**src/rtl/mem_access_unit_if.sv**
```systemverilog
// rtl/mem_access_unit_if.sv - request, memory and response signals of the memory access unit
//
// Purpose: groups the AG-side request handshake, the word-organised memory
// port and the completion response into one bundle.
// Modports:
//   master - the access unit itself (drives in_ready, mem_*, resp_*)
//   slave  - the environment: AG stage plus data memory (drives in_*, mem_ack, mem_rdata)
interface mem_access_unit_if;
  logic        in_valid;
  logic        in_ready;
  logic [31:0] in_addr;
  logic [1:0]  in_size;
  logic        in_we;
  logic [31:0] in_wdata;
  logic        mem_req;
  logic [31:0] mem_addr;
  logic        mem_we;
  logic [3:0]  mem_be;
  logic [31:0] mem_wdata;
  logic        mem_ack;
  logic [31:0] mem_rdata;
  logic        resp_valid;
  logic [31:0] resp_data;

  modport master (
    input  in_valid, in_addr, in_size, in_we, in_wdata, mem_ack, mem_rdata,
    output in_ready, mem_req, mem_addr, mem_we, mem_be, mem_wdata, resp_valid, resp_data
  );

  modport slave (
    output in_valid, in_addr, in_size, in_we, in_wdata, mem_ack, mem_rdata,
    input  in_ready, mem_req, mem_addr, mem_we, mem_be, mem_wdata, resp_valid, resp_data
  );
endinterface

```
**src/rtl/mem_access_unit.sv**
```systemverilog
// rtl/mem_access_unit.sv - load/store sequencer splitting unaligned accesses into word transactions
//
// Purpose: accepts one byte-addressed load/store at a time and performs it as
// one or two 32-bit word transactions, merging split load data into a
// right-justified, zero-extended result.
// Ports:
//   clk - clock, rising edge
//   rst - asynchronous active-high reset
//   bus - mem_access_unit_if.master: in_* request handshake, mem_* word
//         port, resp_valid/resp_data one-cycle completion
module mem_access_unit (
  input  logic                 clk,
  input  logic                 rst,
  mem_access_unit_if.master    bus
);

  typedef enum logic [1:0] {IDLE, ACC1, ACC2, RESP} state_t;

  function automatic logic [2:0] size_bytes(input logic [1:0] s);
    case (s)
      2'd0:    size_bytes = 3'd1;
      2'd1:    size_bytes = 3'd2;
      default: size_bytes = 3'd4;
    endcase
  endfunction

  function automatic logic [3:0] lane_mask(input logic [2:0] nb);
    case (nb)
      3'd1:    lane_mask = 4'b0001;
      3'd2:    lane_mask = 4'b0011;
      default: lane_mask = 4'b1111;
    endcase
  endfunction

  state_t      state_q;
  logic        in_ready_q;
  logic        mem_req_q;
  logic [31:0] mem_addr_q;
  logic        mem_we_q;
  logic [3:0]  mem_be_q;
  logic [31:0] mem_wdata_q;
  logic        resp_valid_q;
  logic [31:0] resp_data_q;

  logic [29:0] word_q;    // word index of the first transaction
  logic [1:0]  off_q;
  logic [2:0]  nb_q;
  logic        split_q;
  logic        we_q;
  logic [3:0]  be2_q;     // second-transaction lanes, precomputed at accept
  logic [31:0] wd2_q;
  logic [31:0] merged_q;

  // Request-side decode. Shifting into a double-width vector yields both
  // transactions at once: the low half is word 1, the spill-over is word 2.
  logic [1:0]  in_off;
  logic [2:0]  in_nb;
  logic [7:0]  in_be_wide;
  logic [63:0] in_wd_wide;
  logic        in_split;

  // Load merge path
  logic [31:0] data_mask;
  logic [31:0] part1_d;
  logic [31:0] part2_d;
  logic [31:0] merged2_d;

  always_comb begin
    in_off     = bus.in_addr[1:0];
    in_nb      = size_bytes(bus.in_size);
    in_be_wide = {4'b0000, lane_mask(in_nb)} << in_off;
    in_wd_wide = {32'd0, bus.in_wdata} << {in_off, 3'b000};
    in_split   = ({1'b0, in_nb} + {2'b00, in_off}) > 4'd4;

    case (nb_q)
      3'd1:    data_mask = 32'h0000_00FF;
      3'd2:    data_mask = 32'h0000_FFFF;
      default: data_mask = 32'hFFFF_FFFF;
    endcase
    part1_d   = bus.mem_rdata >> {off_q, 3'b000};
    // off_q is never 0 on a split, so the shift is 8..24
    part2_d   = bus.mem_rdata << (6'd32 - {1'b0, off_q, 3'b000});
    merged2_d = merged_q | part2_d;
  end

  always_ff @(posedge clk or posedge rst) begin
    if (rst) begin
      state_q      <= IDLE;
      in_ready_q   <= 1'b1;
      mem_req_q    <= 1'b0;
      mem_addr_q   <= 32'd0;
      mem_we_q     <= 1'b0;
      mem_be_q     <= 4'd0;
      mem_wdata_q  <= 32'd0;
      resp_valid_q <= 1'b0;
      resp_data_q  <= 32'd0;
      word_q       <= 30'd0;
      off_q        <= 2'd0;
      nb_q         <= 3'd0;
      split_q      <= 1'b0;
      we_q         <= 1'b0;
      be2_q        <= 4'd0;
      wd2_q        <= 32'd0;
      merged_q     <= 32'd0;
    end else begin
      case (state_q)
        IDLE: begin
          if (bus.in_valid) begin
            word_q      <= bus.in_addr[31:2];
            off_q       <= in_off;
            nb_q        <= in_nb;
            split_q     <= in_split;
            we_q        <= bus.in_we;
            be2_q       <= in_be_wide[7:4];
            wd2_q       <= in_wd_wide[63:32];
            merged_q    <= 32'd0;
            in_ready_q  <= 1'b0;
            mem_req_q   <= 1'b1;
            mem_addr_q  <= {bus.in_addr[31:2], 2'b00};
            mem_we_q    <= bus.in_we;
            mem_be_q    <= in_be_wide[3:0];
            mem_wdata_q <= in_wd_wide[31:0];
            state_q     <= ACC1;
          end
        end
        ACC1: begin
          if (bus.mem_ack) begin
            merged_q <= we_q ? 32'd0 : part1_d;
            if (split_q) begin
              mem_addr_q  <= {word_q + 30'd1, 2'b00};  // wraps modulo 2^30 words
              mem_be_q    <= be2_q;
              mem_wdata_q <= wd2_q;
              state_q     <= ACC2;
            end else begin
              mem_req_q    <= 1'b0;
              mem_be_q     <= 4'd0;
              mem_wdata_q  <= 32'd0;
              resp_valid_q <= 1'b1;
              resp_data_q  <= we_q ? 32'd0 : (part1_d & data_mask);
              state_q      <= RESP;
            end
          end
        end
        ACC2: begin
          if (bus.mem_ack) begin
            merged_q     <= we_q ? 32'd0 : merged2_d;
            mem_req_q    <= 1'b0;
            mem_be_q     <= 4'd0;
            mem_wdata_q  <= 32'd0;
            resp_valid_q <= 1'b1;
            resp_data_q  <= we_q ? 32'd0 : (merged2_d & data_mask);
            state_q      <= RESP;
          end
        end
        default: begin
          resp_valid_q <= 1'b0;
          resp_data_q  <= 32'd0;
          in_ready_q   <= 1'b1;
          state_q      <= IDLE;
        end
      endcase
    end
  end

  assign bus.in_ready   = in_ready_q;
  assign bus.mem_req    = mem_req_q;
  assign bus.mem_addr   = mem_addr_q;
  assign bus.mem_we     = mem_we_q;
  assign bus.mem_be     = mem_be_q;
  assign bus.mem_wdata  = mem_wdata_q;
  assign bus.resp_valid = resp_valid_q;
  assign bus.resp_data  = resp_data_q;

endmodule

```
**src/flat_wrapper.sv**
```systemverilog
// flat-port wrapper written by rule: the top's interface ports become plain ports
module mem_access_unit_flat 
  (clk, rst, bus_in_valid, bus_in_addr, bus_in_size, bus_in_we, bus_in_wdata, bus_mem_ack, bus_mem_rdata, bus_in_ready, bus_mem_req, bus_mem_addr, bus_mem_we, bus_mem_be, bus_mem_wdata, bus_resp_valid, bus_resp_data);
  mem_access_unit_if bus_i ();
  input  logic clk;
  input  logic rst;
  input wire logic [$bits(bus_i.in_valid)-1:0] bus_in_valid;
  input wire logic [$bits(bus_i.in_addr)-1:0] bus_in_addr;
  input wire logic [$bits(bus_i.in_size)-1:0] bus_in_size;
  input wire logic [$bits(bus_i.in_we)-1:0] bus_in_we;
  input wire logic [$bits(bus_i.in_wdata)-1:0] bus_in_wdata;
  input wire logic [$bits(bus_i.mem_ack)-1:0] bus_mem_ack;
  input wire logic [$bits(bus_i.mem_rdata)-1:0] bus_mem_rdata;
  output wire logic [$bits(bus_i.in_ready)-1:0] bus_in_ready;
  output wire logic [$bits(bus_i.mem_req)-1:0] bus_mem_req;
  output wire logic [$bits(bus_i.mem_addr)-1:0] bus_mem_addr;
  output wire logic [$bits(bus_i.mem_we)-1:0] bus_mem_we;
  output wire logic [$bits(bus_i.mem_be)-1:0] bus_mem_be;
  output wire logic [$bits(bus_i.mem_wdata)-1:0] bus_mem_wdata;
  output wire logic [$bits(bus_i.resp_valid)-1:0] bus_resp_valid;
  output wire logic [$bits(bus_i.resp_data)-1:0] bus_resp_data;
  assign bus_i.in_valid = bus_in_valid;
  assign bus_i.in_addr = bus_in_addr;
  assign bus_i.in_size = bus_in_size;
  assign bus_i.in_we = bus_in_we;
  assign bus_i.in_wdata = bus_in_wdata;
  assign bus_i.mem_ack = bus_mem_ack;
  assign bus_i.mem_rdata = bus_mem_rdata;
  assign bus_in_ready = bus_i.in_ready;
  assign bus_mem_req = bus_i.mem_req;
  assign bus_mem_addr = bus_i.mem_addr;
  assign bus_mem_we = bus_i.mem_we;
  assign bus_mem_be = bus_i.mem_be;
  assign bus_mem_wdata = bus_i.mem_wdata;
  assign bus_resp_valid = bus_i.resp_valid;
  assign bus_resp_data = bus_i.resp_data;
  mem_access_unit u_core (.clk(clk), .rst(rst), .bus(bus_i));
endmodule
```
**config.mk**
```make
export PLATFORM = asap7
export DESIGN_NAME = mem_access_unit_flat
export DESIGN_NICKNAME = d
export VERILOG_FILES = /design/src/rtl/mem_access_unit_if.sv /design/src/rtl/mem_access_unit.sv /design/src/flat_wrapper.sv
export SDC_FILE = /design/constraint.sdc
export NUM_CORES = 1
export LEC_CHECK = 0
export ABC_AREA = 0
export BUFFER_PORTS_ARGS = -buffer_cell BUFx2_ASAP7_75t_R
export CAP_MARGIN = 30
export CORE_ASPECT_RATIO = 0.5
export CORE_MARGIN = 2
export CORE_UTILIZATION = 41
export CORNER = WC
export DETAILED_ROUTE_END_ITERATION = 8
export GPL_TIMING_DRIVEN = 0
export PLACE_DENSITY = 0.67
export SLEW_MARGIN = 40
export SYNTH_ARGS = -nofsm -noshare
export SYNTH_HDL_FRONTEND = slang
export SYNTH_SLANG_ARGS = --single-unit
```
**constraint.sdc**
```tcl
# times in ps, capacitances in fF
create_clock -name clk -period 1800 [get_ports clk]
set_clock_uncertainty 5 [all_clocks]
set_input_delay 360 -clock clk [delete_from_list [all_inputs] [get_ports clk]]
set_output_delay 360 -clock clk [all_outputs]
set_load 1 [all_outputs]
```
==> run metrics, run 1 <==
Hold Path Class=flip-flop to flip-flop; final wirelength=4.57 mm; Max Transition Viols Final=0; placeable core region=387 um2; FF/Latch Area=75.1 um2; mean routed wirelength per cell=2.66 um; IR Drop Worst-Case VDD=1.10 mV; data arrival at the endpoint of the critical path=345 ps; GRT Util Overall=0.0931; type of origin of the critical path=flip-flop; instance area after placement=193 um2; sequential area share after synthesis=0.460; highest signal layer in the routed design=M7; share of post-route cells with drive strength above 1=0.386; wire length the detailed router placed on M2=1.53 mm; kind of capture point of the worst setup path=primary output; final period demand of the worst path=710 ps; via count=13163; multi-input combinational cell area=74.3 um2; Critical-path top delay cell=DFFASRHQNx1_ASAP7_75t_R; initial core utilization=0.421; Inserted Clock Buffers=17; initial detailed-routing violation count=509; synthesized cell area=163 um2; max cap viols=0; critical path required time=1435 ps; smallest setup slack after layout=1090 ps; DRC Markers=0; Clock Tree Root=BUFx8_ASAP7_75t_R; Total Die Area=583 um2; Post-CTS Setup Repair Bufs=0; Inserted Diodes=0; period utilization=0.394; most frequently used cell type in the post-synthesis netlist=DFFASRHQNx1_ASAP7_75t_R; Die X-Extent=32.2 um; hold buffer count at CTS=0; number of buffers on the longest clock path=2; Clk pin slew, worst setup/hold paths=24 ps; total gr overflow=0; count of final hold-check violations=0; reported leakage power=1900 nW; power density cells=3140 nW/um2; type of the worst setup path=flip-flop to primary output; count of endpoints failing setup in the final report=0; Port-buffer cells=203; post-placement worst setup slack=1075 ps; slowest stage delay, CP=101 ps; detailed-routing iteration count for the pre-antenna-repair pass=4; DP HPWL=3.64 mm; number of distinct library cells after synthesis=35; setup repair after global routing missed its margin=false; synthesis-to-layout area growth=22.7%; Total Nets Final=1679; area leader, netlist=DFFASRHQNx1_ASAP7_75t_R; pin slew with the least headroom to its limit=169 ps; count of instances resized after the clock tree is built=0; Final Instance Area=200 um2; warning count from the yosys run=1; TritonCTS clock tree=done; Max FO, Critical Path=10; cell-by-cell listing of the critical path=INVx1, BUFx2, BUFx2; Placement Rows=51; average cell area after synthesis=0.142 um2; achievable clock frequency=1.41 GHz; maximum number of pins on one net before global-route repair=26; cells after synthesis=1147; post-detailed-route count of antenna-violating nets=0; register bit total from synthesis=198; total number of clock tree sinks=198; Hold Worst Slack=77.6 ps; global-route wire length before repair=6.85 mm; insertion delay of the later-clocked pin in the worst-skew pair=119 ps; boundary pin count=207; status=finished, final reports clean; relative slew slack=0.471; M3 wire len=2.22 mm; cell types occupying the most area after synthesis=DFFASRHQNx1_ASAP7_75t_R 46%, OA21x2_ASAP7_75t_R 6.6%, NAND2x1_ASAP7_75t_R 4.9%; y dimension of the die=18.1 um; dominant synthesized flop cell=DFFASRHQNx1_ASAP7_75t_R; Commonest cells post-synth=198 x DFFASRHQNx1_ASAP7_75t_R, 172 x INVx1_ASAP7_75t_R, 106 x OA21x2_ASAP7_75t_R, 92 x NAND2x1_ASAP7_75t_R, 84 x AO21x1_ASAP7_75t_R; share of flip-flops with an asynchronous set or reset=1.00; CTS H-Tree Depth=4; count of filler cells inserted in the layout=2056; dominant cell type by count on the critical path=BUFx2_ASAP7_75t_R; wire length on M4=466 um; Final Wtd Congestion=0.656; detail-routed via count per cell=7.67; via count of the first global-routing pass=12040; proportion of netlist area held by the largest area contributor=0.460
layer usage:
metal  vias up  GRT usage
M1        4614          -
M2        7159      0.199
M3        1114      0.189
M4         272     0.0238
M5           2     0.0439
M6           2          0
M7           -   0.000688
where the power goes:
part           total (mW)  internal, mW  switching (mW)  leakage (nW)
clock network       0.101        0.0547          0.0463           147
registers           0.203         0.171          0.0318           465
logic               0.324         0.158           0.165          1290
flip-flops by register name, summed over array words and instances (netlist names), 3 cells and up:
name and flops:
u_core.bus.mem_wdata 32, u_core.bus.resp_data 32, u_core.merged_q 32, u_core.bus.mem_addr 30
u_core.word_q 30, u_core.wd2_q 24, u_core.bus.mem_be 4, u_core.be2_q 3
u_core.nb_q 3
final timing paths:
kind	start	end	slack (ps)	depth (start not counted)
worst max-delay path	u_core.bus.mem_we	bus_mem_we	1090	3
worst min-delay path	u_core.merged_q[4]	u_core.merged_q[4]	78	1
worst max register to register	u_core.state_q[0]	u_core.bus.resp_data[25]	1265	7
worst min register to register	u_core.merged_q[4]	u_core.merged_q[4]	78	1
max in group asynchronous	rst	u_core.bus.resp_data[29]	1347	5
min in group asynchronous	rst	u_core.bus.mem_addr[3]	252	2
area by class of cell:
class                           count  area share
Buffer                             83      0.0306
Inverter                          172      0.0378
Multi-Input combinational cell    692       0.371
Sequential cell                   198       0.375
Tap cell                          128      0.0186
Clock buffer                       18      0.0269
Timing Repair Buffer              212      0.0853
Tie cell                          200      0.0437
Clock inverter                     14      0.0109
through the flow:
step                TNS, ps  cells  total power [mW]  utilization
floorplan                 0   1345             0.452            -
global placement       -113   1676             0.523        0.491
detailed placement        0   1685             0.527        0.497
CTS                       0   1717             0.629        0.517
global route              0   1717             0.651        0.517
finish                    0   1717             0.628        0.517
cells by family (layout without fill, tap and decap cells):
logic type	count (synthesis)	in the layout	synth area share
compound gates	429	429	0.302
buf+inv	255	499	0.0837
simple gates	241	241	0.131
flops	198	198	0.460
xor+xnor	22	22	0.0218
other cells	2	200	0.000536
worst max-delay path: cells and delay by family, from the launching register on:
family / cells / cell delay (ps)
buffers and inverters: 3 / 128
flip-flops: 1 / 101
placed cells by master, fill, tap and decap left out, types with 6 or more instances in the layout:
cell                     synthesis  final
AOI22x1_ASAP7_75t_R              8      8
OR2x2_ASAP7_75t_R                6      6
OR5x1_ASAP7_75t_R                6      6
DFFASRHQNx1_ASAP7_75t_R        198    198
AND2x2_ASAP7_75t_R              74     74
OAI22x1_ASAP7_75t_R             24     24
XNOR2x2_ASAP7_75t_R              7      7
TIEHIx1_ASAP7_75t_R              1    198
AO21x1_ASAP7_75t_R              84     84
INVx5_ASAP7_75t_R                0      6
AOI21x1_ASAP7_75t_R             56     56
NAND2x1_ASAP7_75t_R             92     92
OAI21x1_ASAP7_75t_R             13     13
OA21x2_ASAP7_75t_R             106    106
OA211x2_ASAP7_75t_R             50     50
AO22x1_ASAP7_75t_R              17     17
AO32x1_ASAP7_75t_R              11     11
BUFx2_ASAP7_75t_R               82    286
AO221x1_ASAP7_75t_R             31     31
OR4x1_ASAP7_75t_R               10     10
XOR2x2_ASAP7_75t_R              13     13
INVx1_ASAP7_75t_R              172    171
OA222x2_ASAP7_75t_R              7      7
BUFx16f_ASAP7_75t_R              0     16
BUFx12f_ASAP7_75t_R              0      7
OA22x2_ASAP7_75t_R              11     11
OA33x2_ASAP7_75t_R               8      8
OR3x1_ASAP7_75t_R               20     20
AND3x1_ASAP7_75t_R              29     29
No activity file was read; power rests on OpenSTA's default activity.
==> run 2: changes to the inputs <==
--- a/config.mk
+++ b/config.mk
@@ -14,7 +14,7 @@
 export CORNER = WC
 export DETAILED_ROUTE_END_ITERATION = 8
 export GPL_TIMING_DRIVEN = 0
-export PLACE_DENSITY = 0.67
+export PLACE_DENSITY = 0.69
 export SLEW_MARGIN = 40
 export SYNTH_ARGS = -nofsm -noshare
 export SYNTH_HDL_FRONTEND = slang
==> constraint.sdc (replaced) <==
# times in ps, capacitances in fF
create_clock -name clk -period 650 [get_ports clk]
set_clock_uncertainty 5 [all_clocks]
set_input_delay 130 -clock clk [delete_from_list [all_inputs] [get_ports clk]]
set_output_delay 130 -clock clk [all_outputs]
set_load 1 [all_outputs]
==> run 2 against run 1 <==
  * Worst hold slack lost 46 ps
  * Setup slack lost 970 ps
  * Final cell count shrank 0.35%
  * Sequential share of layout area grew 0.28 points
  * Register-to-register slack lost 1100 ps
  * Global-route usage is essentially flat
  * Largest power group unchanged
  * Sequential power grew to 2.8 times the previous value
  * Via count grew 0.15%
  * Critical path depth grew 4
  * Cell area shrank 0.74%
  * Non-clock buffer count shrank 5
==> run metrics, run 2 (synthesis gave the netlist of run 1 again) <==
Max FO, Critical Path=10; Reg2Reg Setup Slack=116 ps; relative slew slack=0.476; Final Instance Area=199 um2; Total Die Area=583 um2; instance area after placement=192 um2; M3 wire len=2.18 mm; critical path required time=723 ps; count of endpoints failing setup in the final report=0; post-placement worst setup slack=128 ps; via count=13183; y dimension of the die=18.1 um; kind of capture point of the worst setup path=flip-flop; final period demand of the worst path=534 ps; count of final hold-check violations=0; via count of the first global-routing pass=12083; DRC Markers=0; DP HPWL=3.60 mm; logic gate share of total power=0.516; smallest setup slack after layout=116 ps; pin slew with the least headroom to its limit=168 ps; total net switching power=656 uW; Inserted Diodes=0; total number of clock tree sinks=198; wire length the detailed router placed on M2=1.51 mm; placeable core region=387 um2; initial detailed-routing violation count=336; Placement Rows=51; Die X-Extent=32.2 um; status=finished, final reports clean; boundary pin count=207; type of the worst setup path=flip-flop to flip-flop; Hold Path Class=primary input to asynchronous set/reset pin; TritonCTS clock tree=done; total gr overflow=0; Clk pin slew, worst setup/hold paths=21 ps; type of origin of the critical path=flip-flop; clock group share of total power=0.159; count of instances resized after the clock tree is built=0; share of post-route cells with drive strength above 1=0.383; insertion delay of the later-clocked pin in the worst-skew pair=119 ps; synthesis-to-layout area growth=21.8%; worst setup path startpoint=u_core.state_q[0]; mean routed wirelength per cell=2.68 um; achievable clock frequency=1.87 GHz; Final Wtd Congestion=0.623; count of filler cells inserted in the layout=1993; Clock Tree Root=BUFx8_ASAP7_75t_R; data arrival at the endpoint of the critical path=607 ps; most frequent cells in the layout=289 x BUFx2_ASAP7_75t_R, 198 x DFFASRHQNx1_ASAP7_75t_R, 198 x TIEHIx1_ASAP7_75t_R; Worst Setup EP=u_core.bus.resp_data[19]; initial core utilization=0.421; CTS H-Tree Depth=4; switching fraction of total power=0.379; GRT Util Overall=0.0929; hold buffer count at CTS=0; r2r worst-path depth=7; detailed-routing iteration count for the pre-antenna-repair pass=4; Critical R2R Capture=u_core.bus.resp_data[19]; start of the worst register-to-register path=u_core.state_q[0]; Post-CTS Setup Repair Bufs=0; IR Drop Worst-Case VDD=3.14 mV; maximum number of pins on one net before global-route repair=57; Inserted Clock Buffers=17; sum of negative setup slack=0 ps; period utilization=0.822; wire length on M4=496 um; leading cell type in the layout, fill and taps excluded=BUFx2_ASAP7_75t_R; power density cells=8710 nW/um2; Total Nets Final=1674; Port-buffer cells=203; share of total power in sequential cells=0.324; detail-routed via count per cell=7.70; setup repair after global routing missed its margin=false; reported leakage power=1890 nW; post-detailed-route count of antenna-violating nets=0; global-route wire length before repair=6.84 mm; internal portion of total power=1.07 mW; number of buffers on the longest clock path=2; final wirelength=4.58 mm; max cap viols=0; Max Transition Viols Final=0
-- run 2: cell count changes in the layout (fill, tap and decap cells not counted), sizes merged --
cell	before	now
BUF	313	315
INV	183	178
CKINVDC	3	0
-- run 2: worst max-delay path, cell delays in order (launching register included) --
cell and delay [ps]:
DFFASRHQNx1_ASAP7_75t_R 94, BUFx2_ASAP7_75t_R 57, INVx1_ASAP7_75t_R 35, BUFx2_ASAP7_75t_R 62, AND3x1_ASAP7_75t_R 87, NAND2x1_ASAP7_75t_R 67
OA22x2_ASAP7_75t_R 63, OAI22x1_ASAP7_75t_R 22
-- run 2: cell type report --
type | instances | area, um2 | share of cell area
Clock buffer | 25 | 6.39 | 0.0321
Tap cell | 128 | 3.73 | 0.0188
Timing Repair Buffer | 207 | 16.2 | 0.0815
Clock inverter | 6 | 0.481 | 0.00242
Tie cell | 200 | 8.75 | 0.0440
Buffer | 83 | 6.12 | 0.0308
Inverter | 172 | 7.67 | 0.0386
Sequential cell | 198 | 75.1 | 0.378
Multi-Input combinational cell | 692 | 74.3 | 0.374
-- run 2: power by group through the flow --
stage | sequential, mW | clock, mW | combinational [mW]
after floorplan | 0.553 | 0 | 0.693
after global placement | 0.565 | 0 | 0.875
after detailed placement | 0.565 | 0 | 0.890
after CTS | 0.561 | 0.278 | 0.893
after global routing | 0.570 | 0.287 | 0.936
final | 0.562 | 0.276 | 0.894
-- run 2: stage by stage --
| stage | std cells | power (mW) | util | hold slack (ps) |
|---|---|---|---|---|
| 3_5_place_dp | 1680 | 1.45 | 0.495 | 78.7 |
| 4_1_cts | 1711 | 1.73 | 0.513 | 29.7 |
| 3_3_place_gp | 1676 | 1.44 | 0.491 | 77.2 |
| 2_1_floorplan | 1345 | 1.25 | - | 74.6 |
| 5_1_grt | 1711 | 1.79 | 0.513 | 26.3 |
| 6_report | 1711 | 1.73 | 0.513 | 31.8 |
-- run 2: metal layers --
metal | up-vias | GRT usage | share of wire
M1 | 4604 | - | -
M3 | 1111 | 0.186 | 0.48
M4 | 278 | 0.0279 | 0.11
M2 | 7183 | 0.196 | 0.33
M6 | 2 | 0 | 0
M5 | 5 | 0.0465 | 0.085
M7 | - | 0.000590 | 0.00044
-- run 2: worst min-delay path by stage --
| stage | from | end | slack (ps) | cells past startpoint |
|---|---|---|---|---|
| CTS | rst | u_core.bus.resp_data[7] | 30 | 2 |
| global placement | u_core.merged_q[4] | u_core.merged_q[4] | 77 | 1 |
| global route | rst | u_core.bus.resp_data[7] | 26 | 2 |
| detailed placement | u_core.bus.mem_addr[12] | u_core.bus.mem_addr[12] | 79 | 1 |
| floorplan | u_core.bus.resp_data[16] | u_core.bus.resp_data[16] | 75 | 1 |
| finish | rst | u_core.bus.resp_data[7] | 32 | 2 |
